File: src/rtl/cpu_cmd_feeder.sv
// rtl/cpu_cmd_feeder.sv - host command FIFO feeding a CPU with ack/done timeouts
// Commands queue in a small FIFO, issue one at a time and return one held response.
module cpu_cmd_feeder #(
  parameter int WIDTH    = 8,
  parameter int DEPTH    = 4,
  parameter int ACK_TMO  = 16,
  parameter int DONE_TMO = 255
) (
  input  logic               clk,
  input  logic               reset,
  input  logic               req_valid,
  output logic               req_ready,
  input  logic [6:0]         req_cmd,
  input  logic [WIDTH-1:0]   req_d1,
  input  logic [WIDTH-1:0]   req_d2,
  input  logic [WIDTH-1:0]   req_d3,
  input  logic [WIDTH-1:0]   req_d4,
  input  logic               cpu_rdy,
  output logic [6:0]         cmd_in,
  output logic [WIDTH-1:0]   din_1,
  output logic [WIDTH-1:0]   din_2,
  output logic [WIDTH-1:0]   din_3,
  output logic [WIDTH-1:0]   din_4,
  input  logic [2*WIDTH-1:0] out_reg3,
  input  logic               zero,
  input  logic               error,
  output logic               rsp_valid,
  input  logic               rsp_ready,
  output logic [2*WIDTH-1:0] rsp_data,
  output logic               rsp_zero,
  output logic               rsp_error,
  output logic               rsp_timeout,
  output logic               busy
);
  localparam int AW = $clog2(DEPTH);
  localparam int EW = 7 + 4 * WIDTH;
  localparam logic [7:0] ACK_LAST  = 8'(ACK_TMO - 1);
  localparam logic [7:0] DONE_LAST = 8'(DONE_TMO - 1);

  typedef enum logic [2:0] {IDLE, ISSUE, WAIT_ACK, WAIT_DONE, RESP} state_t;
  state_t state, state_nxt;

  logic [EW-1:0] mem [DEPTH];
  logic [AW:0]   wr_ptr, rd_ptr;
  logic          full, empty, push, start, ready_en;
  logic [EW-1:0] iss_q;
  logic [7:0]    tmo_cnt;

  assign empty = (wr_ptr == rd_ptr);
  assign full  = (wr_ptr[AW] != rd_ptr[AW]) && (wr_ptr[AW-1:0] == rd_ptr[AW-1:0]);

  // ready_en keeps req_ready low through reset and for the first edge after it
  assign req_ready = ready_en && !full;
  assign push      = req_valid && req_ready;
  assign start     = (state == IDLE) && !empty && cpu_rdy && !rsp_valid;

  assign {din_1, din_2, din_3, din_4} = iss_q[4*WIDTH-1:0];

  always_ff @(posedge clk) begin
    if (push) mem[wr_ptr[AW-1:0]] <= {req_cmd, req_d1, req_d2, req_d3, req_d4};
  end

  always_ff @(posedge clk or posedge reset) begin
    if (reset) begin
      wr_ptr   <= '0;
      rd_ptr   <= '0;
      ready_en <= 1'b0;
    end else begin
      ready_en <= 1'b1;
      if (push)  wr_ptr <= wr_ptr + 1'b1;
      if (start) rd_ptr <= rd_ptr + 1'b1;
    end
  end

  always_comb begin
    state_nxt = state;
    cmd_in    = 7'd0;
    busy      = (state != IDLE);
    case (state)
      IDLE: if (start) state_nxt = ISSUE;
      ISSUE: begin
        cmd_in    = iss_q[EW-1 -: 7];
        state_nxt = WAIT_ACK;
      end
      WAIT_ACK: begin
        if (!cpu_rdy)                  state_nxt = WAIT_DONE;
        else if (tmo_cnt >= ACK_LAST)  state_nxt = RESP;
      end
      WAIT_DONE: if (cpu_rdy || tmo_cnt >= DONE_LAST) state_nxt = RESP;
      RESP: if (rsp_ready) state_nxt = IDLE;
      default: state_nxt = IDLE;
    endcase
  end

  always_ff @(posedge clk or posedge reset) begin
    if (reset) begin
      state       <= IDLE;
      tmo_cnt     <= 8'd0;
      iss_q       <= '0;
      rsp_valid   <= 1'b0;
      rsp_data    <= '0;
      rsp_zero    <= 1'b0;
      rsp_error   <= 1'b0;
      rsp_timeout <= 1'b0;
    end else begin
      state <= state_nxt;
      // cleared on every state change, saturates instead of wrapping
      if (state_nxt != state)   tmo_cnt <= 8'd0;
      else if (tmo_cnt != 8'hFF) tmo_cnt <= tmo_cnt + 8'd1;
      if (start) iss_q <= mem[rd_ptr[AW-1:0]];
      if (state == WAIT_ACK && state_nxt == RESP) begin
        rsp_valid   <= 1'b1;
        rsp_data    <= '0;
        rsp_zero    <= 1'b0;
        rsp_error   <= 1'b1;
        rsp_timeout <= 1'b1;
      end
      if (state == WAIT_DONE && state_nxt == RESP) begin
        rsp_valid <= 1'b1;
        if (cpu_rdy) begin
          rsp_data    <= out_reg3;
          rsp_zero    <= zero;
          rsp_error   <= error;
          rsp_timeout <= 1'b0;
        end else begin
          rsp_data    <= '0;
          rsp_zero    <= 1'b0;
          rsp_error   <= 1'b1;
          rsp_timeout <= 1'b1;
        end
      end
      if (state == RESP && rsp_ready) rsp_valid <= 1'b0;
    end
  end
endmodule

File: config.mk
export PLATFORM = asap7
export DESIGN_NAME = cpu_cmd_feeder
export DESIGN_NICKNAME = d
export VERILOG_FILES = /design/src/rtl/cpu_cmd_feeder.sv
export SDC_FILE = /design/constraint.sdc
export NUM_CORES = 1
export LEC_CHECK = 0
export BUFFER_PORTS_ARGS = -buffer_cell BUFx4_ASAP7_75t_R
export CORE_UTILIZATION = 54
export CORNER = BC
export DETAILED_ROUTE_END_ITERATION = 10
export PLACE_DENSITY = 0.86
export SLEW_MARGIN = 10
export SYNTH_ARGS = -nofsm -noshare
export SYNTH_HDL_FRONTEND = slang
export SYNTH_SLANG_ARGS = --single-unit
File: constraint.sdc
# times in ps, capacitances in fF
create_clock -name clk -period 190 [get_ports clk]
set_input_delay 9.5 -clock clk [delete_from_list [all_inputs] [get_ports clk]]
set_output_delay 9.5 -clock clk [all_outputs]
set_load 10 [all_outputs]
==> results of run 1 <==
## layout by cell type (no fill, tap or decap), types with 3 or more instances in the layout
cell         synthesis  layout
BUFx4f               1      14
XNOR2x2              4       4
AO21x1             132     129
INVx1              143     139
BUFx4                0     117
OR2x2                3       3
AOI21x1             41      41
TIEHIx1              1      78
DFFASRHQNx1         77      77
BUFx12f              4      35
XOR2x2               3       3
AND4x2               7      11
OA21x2               7       7
BUFx6f              27      57
DFFHQNx1           156     156
NAND2x1             46      46
AO32x1              19      18
OA211x2             78      78
BUFx8                0      25
OAI21x1              3       3
AO21x2              70      73
AND2x2              41      40
AND3x1               6       3
OR3x1                7       6
BUFx2               75     277
NOR2x1             167      30
NOR2x2               0     137
INVx2                0       6
BUFx3                5      52
AND3x4               0       3
## per-layer routing
metal,wire (µm),share of wire
M2,1330,0.29
M3,2462,0.54
M4,592,0.13
M5,185,0.040
M6,2,0.00044
M7,0,0
## state kept, by name, indices dropped and copies added (netlist names)
register,flops
wr_ptr,3
iss_q,39
rsp_valid,1
rd_ptr,3
rsp_timeout,1
tmo_cnt,8
rsp_data,16
state,3
rsp_zero,1
ready_en,1
mem,156
rsp_error,1
## through the flow
stage	hold WS (ps)	area, µm²	instances	setup TNS (ps)
floorplan	4.961	159.7	1216	-5085
global placement	22.24	171.2	1414	-1254
detailed placement	22.20	171.2	1414	-1868
CTS	1.207	217.4	1797	-3645
global route	0.1913	221.6	1811	-5838
finish	2.671	221.6	1811	-5338
## worst reg2reg max path, delay by kind of cell (launching register included)
family | cells | stage delay [ps]
flops | 1 | 45
compound gates | 2 | 41
simple gates | 2 | 42
xor+xnor | 1 | 31
buf+inv | 3 | 59
## cell type report
| type | count | share of cell area |
|---|---|---|
| multi-input combinational | 650 | 0.3258 |
| clock buffer | 47 | 0.03027 |
| tap | 124 | 0.01632 |
| clock inverter | 3 | 0.0009212 |
| tie | 78 | 0.01540 |
| sequential | 233 | 0.3370 |
| timing repair buffer | 533 | 0.2457 |
| inverter | 143 | 0.02862 |
## kinds of logic after synthesis
group	after synthesis	synth area share
XOR/XNOR	8	0.008338
AO/OA/AOI/OAI	354	0.2351
AND/OR/NAND/NOR	288	0.1655
other	1	0.0002811
buffers and inverters	255	0.1109
flip-flops	233	0.4799
## where the power goes
group          total, W  switching [W]  internal [W]
clock           0.00156       0.000689      0.000867
combinational   0.00605        0.00290       0.00315
sequential      0.00438       0.000938       0.00345
## final timing paths
check / start / to / slack, ps / depth (start not counted)
max in group asynchronous: reset / state[0]$_DFF_PP0_ / 149 / 7
hold / removal: req_d4[3] / mem[0][3]$_DFFE_PP_ / 3 / 6
min in group asynchronous: reset / iss_q[19]$_DFFE_PP0P_ / 6 / 7
hold reg to reg: iss_q[2]$_DFFE_PP0P_ / iss_q[2]$_DFFE_PP0P_ / 39 / 1
setup reg to reg: wr_ptr[1]$_DFFE_PP0P_ / mem[3][37]$_DFFE_PP_ / -33 / 8
setup / recovery: wr_ptr[1]$_DFFE_PP0P_ / mem[3][37]$_DFFE_PP_ / -33 / 8
## what timing repair did
item                       in CTS  in global routing
gates cloned                   40                  5
gates resized for setup       279                 62
pin swaps                      45                 38
setup endpoints to repair     221                238
hold buffers                  262                  4
hold endpoints to repair      265                  6
setup buffers                  33                  8
==> metrics.cfg, run 1 <==
[status]
status=complete, but fails checks
violations=setup timing

[finish]
multi_input_area_um2=72.19
fillerInstances=916
num_antenna_cells=0
seq_area_um2=74.68
area_growth_pct=42.38
utilization=0.7832
fin_nets=1728
drive_gt1_frac=0.5661

[sta]
max_slew_margin=0.7618
hold_viol_final=0
skew_ps=6.812
report.final.slew_viol_count=0
worst_pin_slew_ps=76.22
fmax_mhz=4482
fin_crit_sh=1.174
setup-violations-final=231
setup_ws_ps=-33.12
final.min_clock_period_ps=223.1
rsz0062_at_grt=true

[critical_path]
path_buf_inv=3
cp_common_cell=BUFx6f
cp_max_fo=8
cp.required_ps=260
crit_path_cell_trace=XOR2x2 > OA31x2 > BUFx6f > AND4x2 > BUFx6f > BUFx12f > NOR2x2 > AO21x2
slowest_delay_ps=45
cp-end-kind=flip-flop
critPathLaunchType=flip-flop
worstSetupPathType=flip-flop to flip-flop
critPathSlowestCell=DFFASRHQNx1
worstPathArrival_ps=294
crit_family=buffers and inverters

[clock_tree]
cts_root_buf=BUFx4
cts_max_path_buffers=3
cts_tree=built
cts_made_buffers=27
clk_latency_ps=76
h-tree-depth=1
clk_pin_slew_ps=13
cts_num_sinks=233

[flow_run]
cap_violations=0

[grt]
grt_util_m3=0.3271
overflow=0
grt_use_m2=0.2933
grt_max_degree=56
grt_pass1_vias=12210
grt_pass1_wl_um=6580
gr-max-usage-layer=M3
track_usage=0.1411
gr-usage-m4=0.02987

[pwr]
ir_worst_vdd_mv=21.93
p_per_area_nw_per_um2=54110
power_w=0.01199
p_leak_nw=147.3

[route]
via_count=13070
vias_per_cell=7.214
drt_wl_total_um=4573
antenna_left=0
drc=0
avgRoutedWirePerCell_um=2.525
first_iter_violations=405
drtPass1Iterations=4

[floorplan]
die_x_um=18.98
core-area_um2=282.9
start_util=0.5500
die_y_um=18.98
dieArea_um2=360.1
fp-row-count=62
io_pins=123

[synthesis]
yosys.area.top_type=DFFHQNx1
yosys.cell_count.top_type=NOR2x1
synthCells=1139
synth_cell_types=34
synth-seq-area-share=0.4799
synth_top_cells_by_count=NOR2x1 (167), DFFHQNx1 (156), INVx1 (143)
async_flop_share=0.3305
synth.area.top_cells=DFFHQNx1 (29%), DFFASRHQNx1 (19%), NOR2x1 (9.4%), AO21x1 (7.4%), OA211x2 (5.8%)
synthesis.area_um2=155.6
synth_area_per_cell_um2=0.1366
ys_warn_count=1
yosys.area.top_type_share=0.2923
synth-seq-cells=233
ys.flop_type=DFFHQNx1

[placement]
dp_slack_ps=-18.89
dp_hpwl_um=1910
io_buffers=122
gp_routability_congestion=0.5481

[min_path]
min_path_type=input pin to flip-flop

(Power assumes the default switching activity.)
==> run 2: changes to the inputs <==
Clock period 190 ps to 195 ps, I/O delays scaled along.
==> run 2 against run 1 <==
Net effect:
- the flow still finishes with violations (setup timing)
- maximum frequency decreased by 3.0%
- sequential power decreased by 4%
- flip-flop and latch count unchanged
- setup slack got worse by 2.0 ps
- clock power decreased by 4%
- hold slack about the same
- register-to-register slack got worse by 2 ps
==> metrics.cfg, run 2 (same netlist as run 1, synthesis figures left out) <==
[route]
via_count=12390
drtPass1Iterations=6
drc=0
first_iter_violations=318
vias_per_cell=6.974
antenna_left=0
avgRoutedWirePerCell_um=2.242
drt_wl_total_um=3984

[pwr]
p_switching_w=0.004195
p_seq_frac=0.369
clkPwrFrac=0.132
sw_frac_of_total=0.3680
ir_worst_vdd_mv=20.26
p_int_w=0.007203
p_per_area_nw_per_um2=52420
power_w=0.01140
p_comb_frac=0.499
p_leak_nw=143.8

[finish]
final_cell_mix=BUFx2 (256), DFFHQNx1 (156), INVx1 (139)
fin_area_um2=217.4
largest_register_ffs=156
fin_nets=1695
final_common_cell=BUFx2
area_growth_pct=39.72
drive_gt1_frac=0.5439
num_antenna_cells=0

[critical_path]
critPathLaunch=rd_ptr[1]$_DFFE_PP0P_
r2r_cells=5
critPathSlowestCell=OA211x2
slowest_delay_ps=63
cp_max_fo=80
cp_common_cell=OA211x2
reg2reg_from=rd_ptr[1]$_DFFE_PP0P_
r2r-end=iss_q[33]$_DFFE_PP0P_
reg2reg_slack_ps=-35
crit_path_cell_trace=BUFx4 > OA211x2 > INVx1 > OA211x2 > AOI21x1
worstPathArrival_ps=296
cp-end-kind=flip-flop
worstSetupPathType=flip-flop to flip-flop
critPathLaunchType=flip-flop
endpoint=iss_q[33]$_DFFE_PP0P_
cp.required_ps=261

[clock_tree]
h-tree-depth=1
cts_root_buf=BUFx4
clk_pin_slew_ps=12
cts_num_sinks=233
cts_made_buffers=26
cts_max_path_buffers=3
clk_latency_ps=73
cts_tree=built

[sta]
fin_crit_sh=1.180
final.min_clock_period_ps=230.1
setup_ws_ps=-35.11
fmax_mhz=4346
skew_ps=4.694
rsz0062_at_grt=true
report.final.slew_viol_count=0
setup-violations-final=217
hold_ws_ps=2.685
hold_viol_final=0
max_slew_margin=0.5297
worst_pin_slew_ps=150.5

[floorplan]
core-area_um2=282.9
dieArea_um2=360.1
fp-row-count=62
die_y_um=18.98
start_util=0.5500
io_pins=123
die_x_um=18.98

[grt]
grt_pass1_vias=11530
overflow=0
grt_max_degree=81
track_usage=0.1244
grt_pass1_wl_um=5876

[flow_run]
cap_violations=0

[placement]
placed_area_um2=171.1
dp_hpwl_um=1890
gp_routability_congestion=0.5325
io_buffers=122

[min_path]
min_path_type=input pin to flip-flop

[status]
violations=setup timing
status=complete, but fails checks

==> run 2: cell type report <==
class	instances	area, µm²
inverters	143	6.328
flip-flops and latches	233	74.68
clock inverters	1	0.07290
multi-input cells	650	70.83
tie cells	78	3.412
well taps	124	3.616
fillers	986	65.49
clock buffers	47	6.794
repair buffers	501	51.72
==> run 2: what timing repair did <==
item | CTS | global route
setup buffers | 32 | 14
endpoints found under the hold margin | 219 | 1
resized for setup | 170 | 117
pin swaps | 55 | 75
endpoints found under the setup margin | 148 | 238
hold buffers | 246 | 1
gates cloned | 31 | 6
==> run 2: how the worst min path moves through the flow <==
stage / start / endpoint / slack [ps] / cells past startpoint
3_3_place_gp: rsp_ready / rsp_valid$_DFFE_PP0P_ / 22 / 2
3_5_place_dp: rsp_ready / rsp_valid$_DFFE_PP0P_ / 23 / 2
4_1_cts: out_reg3[8] / rsp_data[8]$_DFFE_PP0P_ / 0.1 / 6
6_report: out_reg3[0] / rsp_data[0]$_DFFE_PP0P_ / 3 / 6
2_1_floorplan: rsp_ready / rsp_valid$_DFFE_PP0P_ / 5 / 1
5_1_grt: out_reg3[12] / rsp_data[12]$_DFFE_PP0P_ / -0.3 / 6
==> run 2: stage by stage <==
stage	setup TNS [ps]	util	setup WS (ps)	instances
2_1_floorplan	-4194	-	-32.24	1216
3_3_place_gp	-45.95	0.6046	-3.142	1410
3_5_place_dp	-169.0	0.6046	-4.238	1410
4_1_cts	-2512	0.7426	-28.02	1767
5_1_grt	-5012	0.7685	-36.91	1777
6_report	-4213	0.7685	-35.11	1777
==> run 2: power groups by stage <==
stage                     combinational (W)  clock, W  sequential [W]
after floorplan                     0.00410         0         0.00402
after global placement              0.00464         0         0.00405
after detailed placement            0.00469         0         0.00406
after CTS                           0.00529   0.00150         0.00408
after global routing                0.00585   0.00156         0.00425
final                               0.00568   0.00150         0.00421
==> run 2: metal layers <==
metal	vias to the layer above	GRT usage	wire [µm]
M3	990	0.2877	2187
M6	0	0	0
M4	116	0.02045	469
M2	6677	0.2639	1213
M7	-	0	0
M1	4610	-	-
M5	0	0.02727	114
==> run 2: critical path, delay by kind of cell (launching register included) <==
| kind | cells | cell delay (ps) |
|---|---|---|
| AO/OA/AOI/OAI | 3 | 92 |
| buffers and inverters | 2 | 48 |
| flip-flops | 1 | 45 |
